### config.mk
export PLATFORM = asap7
export DESIGN_NAME = vga_timing_gen
export DESIGN_NICKNAME = d
export VERILOG_FILES = /design/src/rtl/vga_timing_gen.sv
export SDC_FILE = /design/constraint.sdc
export NUM_CORES = 1
export LEC_CHECK = 0
export ABC_AREA = 1
export BUFFER_PORTS_ARGS = -buffer_cell BUFx2_ASAP7_75t_R
export CORE_MARGIN = 0.75
export CORE_UTILIZATION = 51
export CORNER = WC
export CTS_BUF_LIST = BUFx2_ASAP7_75t_R BUFx4_ASAP7_75t_R BUFx8_ASAP7_75t_R
export DETAILED_ROUTE_END_ITERATION = 16
export GPL_ROUTABILITY_DRIVEN = 0
export HOLD_SLACK_MARGIN = 8.0
export MAX_ROUTING_LAYER = M5
export PLACE_DENSITY = 0.9
export SYNTH_ARGS = -nofsm -noshare
export SYNTH_HDL_FRONTEND = slang
export SYNTH_SLANG_ARGS = --single-unit
### constraint.sdc
# times in ps, capacitances in fF
create_clock -name clk -period 451 [get_ports clk]
set_input_delay 22.55 -clock clk [delete_from_list [all_inputs] [get_ports clk]]
set_output_delay 22.55 -clock clk [all_outputs]
set_load 0.5 [all_outputs]
### src/rtl/vga_timing_gen.sv
// vga_timing_gen
//   Parametrised VGA raster timing generator. Divides clk down to a pixel
//   tick, runs the horizontal/vertical raster counters, and produces
//   syncs, display enable, line/frame strobes, NES-space coordinates and a
//   line-fetch request one line ahead of display.
//
// Ports
//   clk          system clock
//   rst          asynchronous active-high reset
//   en           run enable; low freezes divider, counters and syncs
//   pix_en       pixel tick, one clk wide
//   h_count      horizontal position 0..H_TOTAL-1
//   v_count      vertical position 0..V_TOTAL-1
//   h_sync       horizontal sync (polarity per SYNC_ACTIVE_HIGH)
//   v_sync       vertical sync (polarity per SYNC_ACTIVE_HIGH)
//   video_on     inside the visible area
//   line_start   first pixel tick of each line
//   frame_start  first pixel tick of each frame
//   nes_x        h_count >> SCALE_SHIFT
//   nes_y        v_count >> SCALE_SHIFT
//   fetch_req    one-clk request to fill the line buffer for fetch_row
//   fetch_row    NES row to fetch, held until the next request

module vga_timing_gen #(
    parameter int CLK_DIV          = 4,
    parameter int CW               = 10,
    parameter int H_DISPLAY        = 512,
    parameter int H_FRONT          = 80,
    parameter int H_SYNC           = 96,
    parameter int H_BACK           = 112,
    parameter int V_DISPLAY        = 480,
    parameter int V_FRONT          = 24,
    parameter int V_SYNC           = 2,
    parameter int V_BACK           = 24,
    parameter int SYNC_ACTIVE_HIGH = 1,
    parameter int SCALE_SHIFT      = 1
) (
    input  logic          clk,
    input  logic          rst,
    input  logic          en,
    output logic          pix_en,
    output logic [CW-1:0] h_count,
    output logic [CW-1:0] v_count,
    output logic          h_sync,
    output logic          v_sync,
    output logic          video_on,
    output logic          line_start,
    output logic          frame_start,
    output logic [CW-1:0] nes_x,
    output logic [CW-1:0] nes_y,
    output logic          fetch_req,
    output logic [CW-1:0] fetch_row
);

    localparam int H_TOTAL = H_DISPLAY + H_FRONT + H_SYNC + H_BACK;
    localparam int V_TOTAL = V_DISPLAY + V_FRONT + V_SYNC + V_BACK;
    localparam int DW      = (CLK_DIV > 1) ? $clog2(CLK_DIV) : 1;

    localparam logic [DW-1:0] DIV_LAST = DW'(CLK_DIV - 1);
    localparam logic [CW-1:0] H_LAST   = CW'(H_TOTAL - 1);
    localparam logic [CW-1:0] V_LAST   = CW'(V_TOTAL - 1);
    localparam logic [CW-1:0] H_VIS    = CW'(H_DISPLAY);
    localparam logic [CW-1:0] V_VIS    = CW'(V_DISPLAY);
    localparam logic [CW-1:0] HS_START = CW'(H_DISPLAY + H_FRONT);
    localparam logic [CW-1:0] HS_STOP  = CW'(H_DISPLAY + H_FRONT + H_SYNC);
    localparam logic [CW-1:0] VS_START = CW'(V_DISPLAY + V_FRONT);
    localparam logic [CW-1:0] VS_STOP  = CW'(V_DISPLAY + V_FRONT + V_SYNC);
    // Low SCALE_SHIFT bits of a row; all-zero marks the first display line
    // of each NES row. With SCALE_SHIFT=0 the mask is empty and every line
    // qualifies.
    localparam logic [CW-1:0] ROW_MASK = CW'((1 << SCALE_SHIFT) - 1);
    localparam logic          SYNC_ON  = (SYNC_ACTIVE_HIGH != 0);

    logic [DW-1:0] div_cnt;
    logic          h_last;
    logic          v_last;
    logic [CW-1:0] h_next;
    logic [CW-1:0] v_next;
    logic [CW-1:0] nv;
    logic          fetch_hit;

    // ---------------- pixel divider ----------------
    always_ff @(posedge clk or posedge rst) begin
        if (rst) begin
            div_cnt <= '0;
        end else if (en) begin
            div_cnt <= (div_cnt == DIV_LAST) ? '0 : div_cnt + DW'(1);
        end
    end

    // rst is included so that CLK_DIV=1 (div_cnt stuck at 0) still shows no
    // tick while reset is held.
    assign pix_en = en && !rst && (div_cnt == DIV_LAST);

    // ---------------- next-count decode ----------------
    always_comb begin
        h_last = (h_count == H_LAST);
        v_last = (v_count == V_LAST);
        nv     = v_last ? '0 : v_count + CW'(1);
        h_next = h_last ? '0 : h_count + CW'(1);
        v_next = h_last ? nv : v_count;
    end

    // ---------------- counters and syncs ----------------
    // Syncs are decoded from the next counts so they change on the same
    // edge as h_count/v_count.
    always_ff @(posedge clk or posedge rst) begin
        if (rst) begin
            h_count <= '0;
            v_count <= '0;
            h_sync  <= ~SYNC_ON;
            v_sync  <= ~SYNC_ON;
        end else if (pix_en) begin
            h_count <= h_next;
            v_count <= v_next;
            h_sync  <= (h_next >= HS_START && h_next < HS_STOP) ? SYNC_ON : ~SYNC_ON;
            v_sync  <= (v_next >= VS_START && v_next < VS_STOP) ? SYNC_ON : ~SYNC_ON;
        end
    end

    // ---------------- combinational outputs ----------------
    assign video_on    = (h_count < H_VIS) && (v_count < V_VIS);
    assign line_start  = pix_en && (h_count == '0);
    assign frame_start = line_start && (v_count == '0);
    assign nes_x       = h_count >> SCALE_SHIFT;
    assign nes_y       = v_count >> SCALE_SHIFT;

    // ---------------- line fetch ----------------
    // Requested on the last tick of the preceding line, so the buffer for
    // row 0 is requested at the end of line V_TOTAL-1.
    assign fetch_hit = pix_en && h_last && (nv < V_VIS) && ((nv & ROW_MASK) == '0);

    always_ff @(posedge clk or posedge rst) begin
        if (rst) begin
            fetch_req <= 1'b0;
            fetch_row <= '0;
        end else begin
            fetch_req <= fetch_hit;
            if (fetch_hit) begin
                fetch_row <= nv >> SCALE_SHIFT;
            end
        end
    end

endmodule

* Yosys cells after proc, flatten, opt, wreduce, memory -nomap -nowiden
Cells that the tools add are included.
** Word-level totals
- Input port bits :: 3
- RAM bits :: 0
- Bits in registers :: 34
- Output and inout port bits :: 57
- Latch bits :: 0
- Memory bits (read-only) :: 0
- Memories kept :: 0
** Cells by class
- Divide/modulo/power cells :: 0
- Reduce and logical (&&, ||, !) cells :: 14
- Equal/unequal tests :: 3
- Multiply operators :: 0
- Bitwise gates (word level) :: 0
- Order comparisons :: 7
- $add $sub $neg :: 3
- Shifts and indexed selects :: 0
- Multiplexer cells :: 6
** Operator list (count)
- zero test 10 bit :: 3
- less-than comparator 10 x 9 -> 1 bit (second input constant) :: 3
- 2-to-1 mux 10 bit :: 3
- adder 10 x 1 -> 10 bit (second input constant) :: 2
- == test 10 bit (second input constant) :: 2
- less-than comparator 10 bit (second input constant) :: 2
- >= comparator 10 bit (second input constant) :: 1
- >= comparator 10 x 9 -> 1 bit (second input constant) :: 1
- logical AND 1 bit :: 10
- adder 2 x 1 -> 2 bit (second input constant) :: 1
- == test 2 bit (second input constant) :: 1
- 2-to-1 mux 1 bit :: 2
- 2-to-1 mux 2 bit :: 1
- zero test 1 bit :: 1

* Logic depth before layout (Yosys ltp)
Gate-level depths: netlist of run 1.
- Depth in word-level cells :: 6
- Gate-level depth with buffers :: 10

* Least setup slack after synthesis of run 1
No wires, ideal clock.
- Kind :: input port to flip-flop
- Start :: input port rst
- End :: register v_sync
- Arrival time :: 451.3 ps
- Data required time :: 414.2 ps
- Setup time :: 36.8 ps
- Slack :: -37.1 ps
- Cell stages on the path :: 7
- Cell sequence :: INVx1 AND4x1 BUFx2 INVx1 AOI21x1 OAI21x1 OAI21x1
** Between the ends
- Cells in the longest elaborated chain, start to end :: 3
** RTL lines
- start, declared :: RTL line 39 : input logic rst,
- zero test 1 bit (no source line)
- logical AND 1 bit (2 in series) :: RTL line 93 : assign pix_en = en && !rst && (div_cnt == DIV_LAST);
- end signal, assigned :: RTL line 112 : v_sync <= ~SYNC_ON;
- end signal, assigned :: RTL line 117 : v_sync <= (v_next >= VS_START && v_next < VS_STOP) ? SYNC_ON : ~SYNC_ON;
- end, declared :: RTL line 45 : output logic v_sync,
Every way passes these cells.
A chain may end at the register's enable or synchronous reset.

* Worst setup path in the final report of run 1
- Start :: register v_count[2]
- End :: register fetch_row[7]
** Between the ends
- Cells in the longest elaborated chain, start to end :: 5
- Elaborated cells between the ends (all ways) :: 7
- Those cells by class :: add/sub (1); order compare (1); eq/ne (1); mux (1); reduce/logical (3)
** RTL lines
- start, declared :: RTL line 43 : output logic [CW-1:0] v_count,
- start signal, assigned :: RTL line 115 : v_count <= v_next;
- adder 10 x 1 -> 10 bit or == test 10 bit (tied branches) :: RTL line 99, 98
- 2-to-1 mux 10 bit * :: RTL line 99 : nv = v_last ? '0 : v_count + CW'(1);
- less-than comparator 10 x 9 -> 1 bit :: RTL line 131 : assign fetch_hit = pix_en && h_last && (nv < V_VIS) && ((nv & ROW_MASK) == '0);
- logical AND 1 bit (2 in series) :: RTL line 131
- end signal, assigned :: RTL line 140 : fetch_row <= nv >> SCALE_SHIFT;
- end, declared :: RTL line 52 : output logic [CW-1:0] fetch_row
Mark *: on every way between the ends. The rest lies on a longest branch, timed or not.

==> results.txt, run 1 <==
* Run status: finished clean
- Register bit count reported by yosys: 34
- In this run the count of I/O pins placed on the die edge is 60.
* Final setup vio count: 0
- Vias in the first global route: 2412
- For this run, design rule violations remaining after detail routing come to 0.
- Reg2Reg Setup Slack: 10 ps
- Number of clock sinks: 34
- In this run the horizontal extent of the chip is 9.75 um.
* Placement Setup Slack: -0.342 ps
- Maximum resistive drop on vdd: 1.43 mV
* Max-cap violations: 0
- Nature of the critical path endpoint: register
- Clock tree synthesis inserted a total of 5 buffers.
* Avg Cell Area, Syn: 0.132 um^2
- The longest clock path from root to sink contains 2 buffers.
- Vias after detailed routing: 2508
- Required time worst endpoint: 501 ps
- Cell chosen for the clock root: BUFx2_ASAP7_75t_R
* P_sw: 0.0735 mW
- Number of rows created at floorplan: 30
- Per report_power, the sequential group accounts for 36.2% of the total.
- In the finished design, the share of the clock period the worst path needs comes to 97.8%.
- Number of buffer cells added on primary ports: 56
- Maximum number of pins on one net before global-route repair: 35
* Slew of the pin with the lowest slew margin: 230 ps
* Sum of net half-perimeters after detailed placement: 523 um
- Origin of the worst setup path: v_count[2]
- Hold slack: 13.8 ps
- Clock latency of the later-clocked register in the worst-skew pair: 79 ps
* Antenna Nets Post-Route: 0
- For this run, the number of Yosys warnings is 1.
- Inserted Diodes: 0
- After detailed routing, the average wire length per cell comes to 1.54 um.
- First-pass iteration count of the detailed router: 3
* R2r startpoint: v_count[2]
* Worst setup path endpoint: fetch_row[7]
- Cells on worst reg2reg path: 9
- Area of all sequential standard cells: 12.9 um^2
- The H-tree generated during clock tree synthesis spans 2 levels.
- Timing would allow up to 2270 MHz.
- Final hold violations: 0
- P_leak: 544 nW
- On the critical path, the stage with the largest delay is an instance of DFFASRHQNx1_ASAP7_75t_R.
- The initial utilization of the core area, before any placement, comes to 52.2%.
* Number of instances on the worst hold path: 3
* Share of layout cells above drive strength 1: 42.4%
* Tightest Hold Check Type: in -> reg
* DIE AREA: 95.0 um^2
- Number of DRC markers after the initial detailed-route iteration: 15
* Instance count of the mapped netlist: 263
- The total area inside the core boundary comes to 66.5 um^2.
- Share of total power in the clock network: 20.1%
- Switching share of total power: 37.0%
- Cell area after technology mapping: 34.7 um^2
- Crit path max-delay family: simple AND/OR/NAND/NOR gates
* Largest driver fanout on the critical path: 8
- Clock Skew: 9.15 ps
* Remaining global-route overflow: 0
* Worst path depth: 9
- Nature of the critical path startpoint: register
* Clock transition at the register clock pins on the worst setup and hold paths after CTS: 53 ps
* Most common cell after layout, fill and taps aside: BUFx2_ASAP7_75t_R
- After detailed routing, the number of vias per cell comes to 5.79.
- Global routing consumed, over all layers together, 11.2% of the routing resources.
- Wire length of the first global-routing pass: 1070 um
- The critical path is of the reg -> reg type.
* Largest stage delay, worst path: 120 ps
- Post-synthesis sequential area ratio: 37.1%
- Endpoint arrival time on the critical path: 491 ps
- The top cell types in the final layout, fill and taps aside, are BUFx2_ASAP7_75t_R, INVx1_ASAP7_75t_R, DFFASRHQNx1_ASAP7_75t_R, TIEHIx1_ASAP7_75t_R, NOR2x1_ASAP7_75t_R.
- Power per standard cell area: 4510 nW/um^2
- Height of the die: 9.75 um
- Number of nets in the layout: 375
* Combinational Power Share: 43.7%
* Unique cell type count in the Yosys netlist: 32
- Count of filler cells inserted in the layout: 341
- TritonCTS built the clock tree.
* Final critical path time including I/O delays and setup: 441 ps
- Summing all multi-input logic gate instances after layout gives 17.9 um^2.
- Total wire length: 665 um
- Number of buffer and inverter stages on the critical path: 2
- The endpoint identified for the worst register-to-register timing path is fetch_row[7].
- The critical path goes through BUFx3 -> AND2x2 -> NAND3x1 -> NOR2x2 -> INVx2 -> NAND2x2 -> NAND2x2 -> OAI21x1 -> OAI21x1.
- Total negative setup slack: 0 ps
* Final Max Slew Viols: 0
* Worst-case headroom to the max-slew limit: 28.2%
- Setup WS post-layout: 9.99 ps
* Internal power: 0.125 mW
- The area growth from synthesis to layout is 26.9%.
## cell usage after synthesis
library cell | instances | area, um^2
BUFx2_ASAP7_75t_R | 24 | 1.75
NAND3x1_ASAP7_75t_R | 6 | 0.962
AO21x1_ASAP7_75t_R | 13 | 1.14
NOR2x1_ASAP7_75t_R | 26 | 2.27
NAND3x2_ASAP7_75t_R | 1 | 0.292
DFFASRHQNx1_ASAP7_75t_R | 34 | 12.9
TIELOx1_ASAP7_75t_R | 1 | 0.0437
OR4x1_ASAP7_75t_R | 1 | 0.102
BUFx6f_ASAP7_75t_R | 1 | 0.146
AND2x4_ASAP7_75t_R | 2 | 0.292
INVx4_ASAP7_75t_R | 1 | 0.0875
XOR2x2_ASAP7_75t_R | 16 | 2.57
OA21x2_ASAP7_75t_R | 1 | 0.102
XNOR2x2_ASAP7_75t_R | 1 | 0.160
AOI22x1_ASAP7_75t_R | 1 | 0.146
AOI21x1_ASAP7_75t_R | 6 | 0.700
NAND2x1_ASAP7_75t_R | 17 | 1.49
INVx1_ASAP7_75t_R | 43 | 1.88
XOR2x1_ASAP7_75t_R | 1 | 0.175
AO31x2_ASAP7_75t_R | 1 | 0.233
OR3x1_ASAP7_75t_R | 1 | 0.0875
AND3x1_ASAP7_75t_R | 7 | 0.612
OAI21x1_ASAP7_75t_R | 23 | 2.68
NAND2x2_ASAP7_75t_R | 6 | 0.875
AND2x2_ASAP7_75t_R | 9 | 0.787
INVx2_ASAP7_75t_R | 4 | 0.233
AND4x1_ASAP7_75t_R | 4 | 0.408
NOR3x1_ASAP7_75t_R | 2 | 0.321
TIEHIx1_ASAP7_75t_R | 1 | 0.0437
NOR2x2_ASAP7_75t_R | 6 | 0.875
BUFx4f_ASAP7_75t_R | 2 | 0.233
AND5x1_ASAP7_75t_R | 1 | 0.117
## registers in the layout (all words and copies together), names as in the netlist
register	count
fetch_req	1
v_sync	1
div_cnt	2
h_sync	1
h_count	10
fetch_row	9
v_count	10
## cell families after synthesis
| family | after synthesis | synth area share, % |
|---|---|---|
| buffers and inverters | 75 | 12.5 |
| XOR/XNOR | 18 | 8.36 |
| AO/OA/AOI/OAI | 45 | 14.4 |
| flip-flops | 34 | 37.1 |
| other | 2 | 0.252 |
| AND/OR/NAND/NOR | 89 | 27.4 |
## routing by layer
| layer | GRT usage [%] | vias to the layer above | routed length [um] |
|---|---|---|---|
| M7 | - | - | 0 |
| M6 | - | 0 | 0 |
| M5 | 2.34 | 0 | 16 |
| M4 | 2.15 | 29 | 64 |
| M3 | 18.4 | 159 | 352 |
| M2 | 18.7 | 1352 | 231 |
| M1 | - | 968 | - |
## how the worst min path moves through the flow
stage / start / end
final: en / div_cnt[0]
after global routing: en / div_cnt[0]
after CTS: en / div_cnt[0]
after detailed placement: en / div_cnt[0]
after global placement: en / div_cnt[0]
after floorplan: en / div_cnt[0]
## worst register-to-register path, stage by stage (launching register included)
cell	delay, ps
DFFASRHQNx1_ASAP7_75t_R	120
BUFx3_ASAP7_75t_R	44
AND2x2_ASAP7_75t_R	35
NAND3x1_ASAP7_75t_R	34
NOR2x2_ASAP7_75t_R	34
INVx2_ASAP7_75t_R	25
NAND2x2_ASAP7_75t_R	29
NAND2x2_ASAP7_75t_R	48
OAI21x1_ASAP7_75t_R	28
OAI21x1_ASAP7_75t_R	15
## final cells by class
cell class / count / share of cell area [%]
Multi-Input combinational cell: 153 / 40.6
Sequential cell: 34 / 29.3
Timing Repair Buffer: 93 / 15.9
Inverter: 48 / 5.06
Tap cell: 60 / 3.97
Tie cell: 37 / 3.67
Clock buffer: 7 / 1.39
Clock inverter: 1 / 0.132
## power by group through the flow
stage / registers, mW / clock network, mW / logic (mW)
floorplan: 0.0745 / 0 / 0.0623
global placement: 0.0734 / 0 / 0.0803
detailed placement: 0.0736 / 0 / 0.0814
CTS: 0.0720 / 0.0402 / 0.0823
global route: 0.0726 / 0.0428 / 0.0918
finish: 0.0719 / 0.0400 / 0.0868
## what timing repair did
action / CTS / global route
hold buffers: 1 / 0
gates resized for setup: 2 / 8
gates cloned: 0 / 1
setup buffers: 3 / 10
pin swaps: 2 / 10
endpoints found under the hold margin: 2 / 0
endpoints found under the setup margin: 11 / 14
## stage by stage
stage	cell area [um^2]	power (mW)	instances	util, %
final	44.0	0.199	433	66.3
after CTS	42.8	0.195	422	64.3
after global placement	41.7	0.154	410	62.7
after detailed placement	41.7	0.155	410	62.7
after floorplan	36.3	0.137	298	-
after global routing	44.0	0.207	433	66.3
Power figures use the tool's default switching activity.
==> inputs of run 2 (changes only) <==
- ABC_AREA: 1 -> unset
==> results.txt, run 2 <==
- Most common cell after layout, fill and taps aside: BUFx2_ASAP7_75t_R
- Register bit count reported by yosys: 34 (unchanged)
- The via count of the first global-routing pass is 2388 (-1.0%).
- The effective utilization at floorplan was 52.4% (+0.19 points).
- Clock latency of the later-clocked register in the worst-skew pair: 79 ps (about the same)
* Total GRT Usage: 12.4% (+1.2 points)
- First-pass iteration count of the detailed router: 4 (+1)
- The final non-filler cell area came to 42.5 um^2 (-3.6%).
- The core outline area came to 62.2 um^2 (-6.5%).
- The clock input transition at the sequential cells of the worst setup and hold paths was 52 ps (about the same).
- Portion of synthesized cell area occupied by the leading cell type: 39.6% (+2.4 points)
- Worst-case headroom to the max-slew limit: 29.9% (+1.7 points)
- The checks that failed: setup timing.
- The clock skew was 8.12 ps (-1.03 ps).
* Endpoint arrival time on the critical path: 445 ps (-45 ps)
- The average footprint of a synthesized cell was 0.135 um^2 (+2.4%).
- Global routing's busiest layer: M3
- Post-synth top cells: INVx1_ASAP7_75t_R, DFFASRHQNx1_ASAP7_75t_R, BUFx2_ASAP7_75t_R, XNOR2x2_ASAP7_75t_R
- The fraction of final layout cells sized beyond drive strength 1 was 46.7% (+4.3 points).
* Switching share of total power: 33.9% (-3.1 points)
* Cell area after technology mapping: 32.6 um^2 (-6.2%)
- The number of DRC markers after the initial detailed-route iteration came to 34 (+19).
- Number of buffer cells added on primary ports: 56 (unchanged)
- The full die area came to 90.0 um^2 (-5.2%).
- Setup repair after global routing could not meet its margin everywhere.
* Instance count of the mapped netlist: 241 (-8.4%)
* Hold slack: 19.8 ps (+6.05 ps)
* Cell chosen for the clock root: BUFx2_ASAP7_75t_R
* Final hold violations: 0 (unchanged)
- Antenna Nets Post-Route: 0 (unchanged)
- The average routed wire per standard cell is 1.66 um (+8.0%).
* Most frequent cells in the layout: BUFx2_ASAP7_75t_R, INVx1_ASAP7_75t_R, DFFASRHQNx1_ASAP7_75t_R, TIEHIx1_ASAP7_75t_R, XNOR2x2_ASAP7_75t_R
- Yosys warnings: 1 (unchanged)
* M2 Usage GRT: 19.7% (+1.1 points)
* Cells taking the most area after synthesis: DFFASRHQNx1_ASAP7_75t_R, XNOR2x2_ASAP7_75t_R, BUFx2_ASAP7_75t_R, INVx1_ASAP7_75t_R, OR4x1_ASAP7_75t_R
* Run status: complete, but fails checks
* Remaining global-route overflow: 0 (unchanged)
- The sequential share of power is 39.3% (+3.1 points).
- The endpoint required time on the critical path came to 428 ps (-72 ps).
- P_leak: 472 nW (-13%)
- The wire length of the first global-routing pass is 1100 um (+2.5%).
* Wire length on M3: 361 um (+2.6%)
* Post-synthesis sequential area ratio: 39.6% (+2.4 points)
- Maximum number of pins on one net before global-route repair: 35 (unchanged)
* Top cell type by total area after synthesis: DFFASRHQNx1_ASAP7_75t_R
* Total wire length: 693 um (+4.2%)
- Share of total power in the clock network: 21.5% (+1.4 points)
- Inserted Diodes: 0 (unchanged)
- The detailed-routing wirelength on M2 came to 227 um (-1.7%).
- Largest driver fanout on the critical path: 2 (-6)
- Tightest Hold Check Type: in -> async
- The highest attainable clock frequency is 2140 MHz (-5.7%).
* Internal power: 0.125 mW (+0.18%)
- The share of the clock period used by the worst path came to 104% (+5.9 points).
* P_sw: 0.0643 mW (-13%)
- The number of placement rows is 29 (-3.3%).
- The DRC violations left was 0 (unchanged).
- The number of slew-limit violations in the final report came to 0 (unchanged).
* Clock buffer depth: 2 (unchanged)
- The worst setup path is captured at an output port.
- The actual transition at the worst max-transition pin is 224 ps (-5.46 ps).
- The power density relative to cell area came to 4470 nW/um^2 (-1.0%).
- The detail-routed via count per cell is 6.16 (+6.3%).
- Category of the critical setup timing path: reg -> out
* Number of clock sinks: 34 (unchanged)
- The largest registers in the layout are h_count: 10 flops, v_count: 10 flops, fetch_row: 9 flops.
- Global-route M4 utilization: 3.50% (+1.3 points)
- The global-route track usage on M3 was 20.5% (+2.1 points).
- Setup WS post-layout: -16.7 ps (-26.7 ps)
* Vias after detailed routing: 2574 (+2.6%)
- The M4 wirelength from detailed routing is 81 um (+27%).
- Cell with the most instances after synthesis: INVx1_ASAP7_75t_R
* Overall power after layout: 0.190 mW (-4.6%)
- Sum of net half-perimeters after detailed placement: 525 um (+0.36%)
- The width of the die was 9.49 um (-2.7%).
- The die outline height came to 9.49 um (-2.7%).
- Depth of the CTS H-tree: 2 (unchanged)
- The area after detailed placement came to 40.0 um^2 (-4.1%).
- The worst voltage drop across the vdd grid was 1.40 mV (-2.2%).
- Number of nets in the layout: 362 (-3.5%)
- Combinational Power Share: 39.2% (-4.5 points)
* Final setup vio count: 2 (+2)
- The area growth from synthesis to layout is 30.4%.
- The async set-reset flop share out of synthesis was 100% (unchanged).
- Layout Utilization: 68.3% (+2.1 points)
- Max-cap violations: 0 (unchanged)
- Final critical path time including I/O delays and setup: 468 ps (+26.7 ps)
- The clock buffer count from CTS came to 5 (unchanged).
- STA classifies the critical path startpoint as a register.
- The I/O pin total came to 60 (unchanged).
* TritonCTS clock tree: built
- The post-synthesis cell type count is 31 (-3.1%).
* Synth Flop Type: DFFASRHQNx1_ASAP7_75t_R
run 2: cell count changes after synthesis, sizes merged, moves of 6 or more:
cell   before  now
OR4         1   13
AND2       11    5
OAI21      23    7
XNOR2       1   19
OR2         0    6
OR3         1   13
BUF        27   34
NAND2      23    6
NAND3       7    0
INV        48   38
OA21        1    7
XOR2       17    0
NOR2       32    9
run 2: timing repair:
item	in CTS	in global routing
gates cloned	0	2
gates resized for setup	4	2
hold buffers	3	0
setup buffers	4	10
endpoints found under the setup margin	5	12
pin swaps	3	6
endpoints found under the hold margin	35	0
run 2: kinds of logic after synthesis:
logic type	count (synthesis)	share of synthesized area (%)
simple gates	73	22.0
buf+inv	72	13.1
compound gates	41	15.7
flops	34	39.6
xor+xnor	19	9.36
other cells	2	0.269
run 2: worst paths after layout:
kind | from | to | slack [ps] | depth (start not counted)
worst max register to register | div_cnt[1] | fetch_row[2] | 5 | 6
worst max-delay path | div_cnt[1] | frame_start | -17 | 6
max in group asynchronous | rst | v_count[5] | 374 | 3
worst min register to register | fetch_row[5] | fetch_row[5] | 83 | 1
worst min-delay path | rst | div_cnt[0] | 20 | 3
min in group clk | en | div_cnt[0] | 33 | 4
run 2: cell type report:
type	instances	area, um^2
tap	58	1.69
tie	37	1.62
sequential	34	12.9
inverter	38	1.69
fill	305	19.7
clock buffer	6	0.539
clock inverter	2	0.146
timing repair buffer	108	8.12
multi-input combinational	135	15.8
run 2: critical path: stages (launching register included):
cell and delay, ps:
DFFASRHQNx1_ASAP7_75t_R 104, OR4x2_ASAP7_75t_R 79, INVx2_ASAP7_75t_R 17, AND4x1_ASAP7_75t_R 43, AND4x1_ASAP7_75t_R 53, AND3x1_ASAP7_75t_R 43, BUFx3_ASAP7_75t_R 27
run 2: power groups by stage:
stage          combinational (mW)  clock (mW)  sequential, mW
6_report                   0.0743      0.0407          0.0746
5_1_grt                    0.0786      0.0430          0.0752
4_1_cts                    0.0733      0.0408          0.0747
3_5_place_dp               0.0697           0          0.0766
3_3_place_gp               0.0681           0          0.0761
2_1_floorplan              0.0435           0          0.0796
run 2: per-stage QoR:
stage | setup slack, ps | setup TNS, ps | instances
floorplan | -29.7 | -158 | 276
finish | -16.7 | -21.7 | 418
global placement | 11.0 | 0 | 391
global route | -35.7 | -83.4 | 418
CTS | -15.3 | -19.5 | 406
detailed placement | -1.48 | -2.71 | 391
run 2: layer usage:
metal	vias up	part of all wire, %
M7	-	0
M6	0	0
M5	0	3.2
M4	31	12
M3	179	52
M2	1384	33
M1	980	-
==> inputs of run 3 (changes only) <==
- CELL_PAD_IN_SITES_DETAIL_PLACEMENT: unset -> 0
- CELL_PAD_IN_SITES_GLOBAL_PLACEMENT: unset -> 1
- CORE_UTILIZATION: 51 -> 40
==> results.txt, run 3 (synthesized netlist as in run 2, its figures left out) <==
- DIE AREA: 111 um^2 (+23%)
- The number of sinks driven by the clock tree was 34 (unchanged).
* Nature of the critical path startpoint: register
- Leaving out fill and tap cells, the most frequent cells in the layout are BUFx2_ASAP7_75t_R, INVx1_ASAP7_75t_R, DFFASRHQNx1_ASAP7_75t_R, TIEHIx1_ASAP7_75t_R, XNOR2x2_ASAP7_75t_R.
- Power per standard cell area: 4300 nW/um^2 (-3.6%)
- The width of the die was 10.5 um (+11%).
- Final hold violations: 0 (unchanged)
- The clock tree buffer depth is 2 (unchanged).
* Area taken by multi-input logic gates: 15.7 um^2 (about the same)
* Inserted Clock Buffers: 5 (unchanged)
* Count of filler cells inserted in the layout: 436 (+43%)
* Vias in the first global route: 2407 (+0.80%)
- The antenna violation net count after detailed routing was 0 (unchanged).
- Total wire length: 674 um (-2.7%)
- Share of total power in the clock network: 19.3% (-2.2 points)
- In the final layout, the registers with the most flip-flops are h_count: 10 flops, v_count: 10 flops, fetch_row: 9 flops.
- First-pass iteration count of the detailed router: 4 (unchanged)
* P_leak: 471 nW (-0.14%)
* Wire length on M3: 332 um (-8.0%)
- The highest net fanout along the worst path is 4 (+2).
* Remaining global-route overflow: 0 (unchanged)
- Tightest Hold Check Type: in -> async
- Maximum number of pins on one net before global-route repair: 35 (unchanged)
* Number of buffer cells added on primary ports: 56 (unchanged)
* Area of all sequential standard cells: 12.9 um^2 (unchanged)
* Switching share of total power: 34.7% (+0.78 points)
* Share of power burned in registers: 40.4% (+1.1 points)
* # placed instances: 397 (+1.5%)
- STA classifies the critical path endpoint as an output port.
- Final setup vio count: 1 (-1)
* Height of the die: 10.5 um (+11%)
* Total M4 wirelength after detailed routing: 77 um (-4.9%)
- The maximum level of the CTS H-tree was 2 (unchanged).
- The DRC violations left is 0 (unchanged).
- Setup repair after global routing could not meet its margin everywhere.
- Final standard cell count with taps included and fillers excluded: 427 (+2.2%)
- The highest attainable clock frequency came to 2170 MHz (+1.4%).
- P_sw: 0.0637 mW (-0.82%)
- Setup WS post-layout: -10.1 ps (+6.66 ps)
- Final Max Slew Viols: 0 (unchanged)
- The worst hold margin came to 21.3 ps (+1.45 ps).
- Layout-stage area growth over the synthesis result: 31.2%
- The critical path in this run is classified as reg -> out.
- The effective utilization at floorplan came to 40.8% (-12 points).
* Worst-case headroom to the max-slew limit: 28.1% (-1.9 points)
* Final worst-path cycle share: 102% (-1.5 points)
* Wire length of the first global-routing pass: 1050 um (-3.9%)
* Required time worst endpoint: 428 ps (about the same)
* Violations in the final reports: setup timing
* Vias after detailed routing: 2534 (-1.6%)
- Internal power: 0.120 mW (-4.2%)
- Most common cell after layout, fill and taps aside: BUFx2_ASAP7_75t_R
- Final critical path time including I/O delays and setup: 461 ps (-6.66 ps)
- The count of inserted antenna diode cells was 0 (unchanged).
- Clock transition at the register clock pins on the worst setup and hold paths after CTS: 53 ps (about the same)
- The insertion delay of the later-clocked pin in the worst-skew pair came to 80 ps (about the same).
- Clock Skew: 8.67 ps (+0.545 ps)
* Share of layout cells above drive strength 1: 46.5% (-0.13 points)
- The data arrival at the endpoint of the critical path came to 439 ps (-7 ps).
- Top-level port count: 60 (unchanged)
- The detailed-routing wirelength on M2 was 243 um (+7.0%).
- Total GRT Usage: 9.55% (-2.9 points)
- The share of the core filled with cells was 53.5% (-15 points).
- Number of nets in the layout: 363 (+0.28%)
- Vias per inst: 5.93 (-3.6%)
- The number of placement rows came to 33 (+14%).
* Combinational Power Share: 40.3% (+1.1 points)
- The flow ran to the end, but the final reports show violations.
- The sum of net half-perimeters after detailed placement is 507 um (-3.5%).
* Maximum resistive drop on vdd: 1.68 mV (+20%)
- The number of maximum-capacitance violations came to 0 (unchanged).
* TritonCTS clock tree: built
- Number of DRC markers after the initial detailed-route iteration: 64 (+88%)
- Routed len/inst: 1.58 um (-4.8%)
* Std-Cell Core Area: 79.9 um^2 (+29%)
- The actual transition at the worst max-transition pin was 230 ps (+5.99 ps).
- CTS placed an instance of BUFx2_ASAP7_75t_R at the clock tree root.
[run 3: worst max-delay path: stages, from the launching register on]
cell and delay [ps]:
DFFASRHQNx1_ASAP7_75t_R 101, BUFx2_ASAP7_75t_R 42, AND4x1_ASAP7_75t_R 46, AND4x1_ASAP7_75t_R 46, AND4x1_ASAP7_75t_R 54, AND3x1_ASAP7_75t_R 43, BUFx3_ASAP7_75t_R 27
[run 3: metrics by stage]
stage / TNS, ps / power (mW) / instance area (um^2) / setup WS [ps]
floorplan: -158 / 0.123 / 34.2 / -29.7
global placement: 0 / 0.144 / 40.0 / 7.82
detailed placement: 0 / 0.145 / 40.0 / 1.51
CTS: -17.7 / 0.183 / 41.3 / -14.0
global route: -53.5 / 0.191 / 42.7 / -30.7
finish: -10.1 / 0.184 / 42.7 / -10.1
[run 3: metal layers]
layer | global-route usage [%] | share of wire [%] | vias up
M1 | - | - | 982
M2 | 15.8 | 36 | 1359
M3 | 15.4 | 49 | 163
M4 | 2.17 | 11 | 30
M5 | 2.30 | 3.1 | 0
M6 | - | 0 | 0
M7 | - | 0 | -
[run 3: worst paths after layout]
kind,endpoint,slack [ps],from,cells after the start
setup reg to reg,v_sync,10,h_count[3],6
max in group asynchronous,div_cnt[1],372,rst,3
setup / recovery,frame_start,-10,h_count[7],6
min in group clk,div_cnt[1],35,en,4
hold / removal,div_cnt[0],21,rst,3
hold reg to reg,fetch_row[5],82,fetch_row[5],1
[run 3: power by group through the flow]
stage          sequential [mW]  combinational (mW)  clock [mW]
2_1_floorplan           0.0796              0.0435           0
3_3_place_gp            0.0760              0.0684           0
3_5_place_dp            0.0762              0.0690           0
4_1_cts                 0.0742              0.0729      0.0359
5_1_grt                 0.0748              0.0782      0.0383
6_report                0.0743              0.0740      0.0356
[run 3: what timing repair did]
item	CTS	global route
hold buffers	3	0
endpoints found under the setup margin	4	17
pin swaps	3	5
setup buffers	7	10
endpoints found under the hold margin	36	0
gates cloned	0	2
resized for setup	2	7
[run 3: cell type report]
type / count / area share (%)
multi-input combinational: 135 / 36.9
sequential: 34 / 30.2
timing repair buffer: 109 / 19.4
tap: 66 / 4.51
inverter: 38 / 3.96
tie: 37 / 3.79
clock buffer: 5 / 0.854
clock inverter: 3 / 0.444
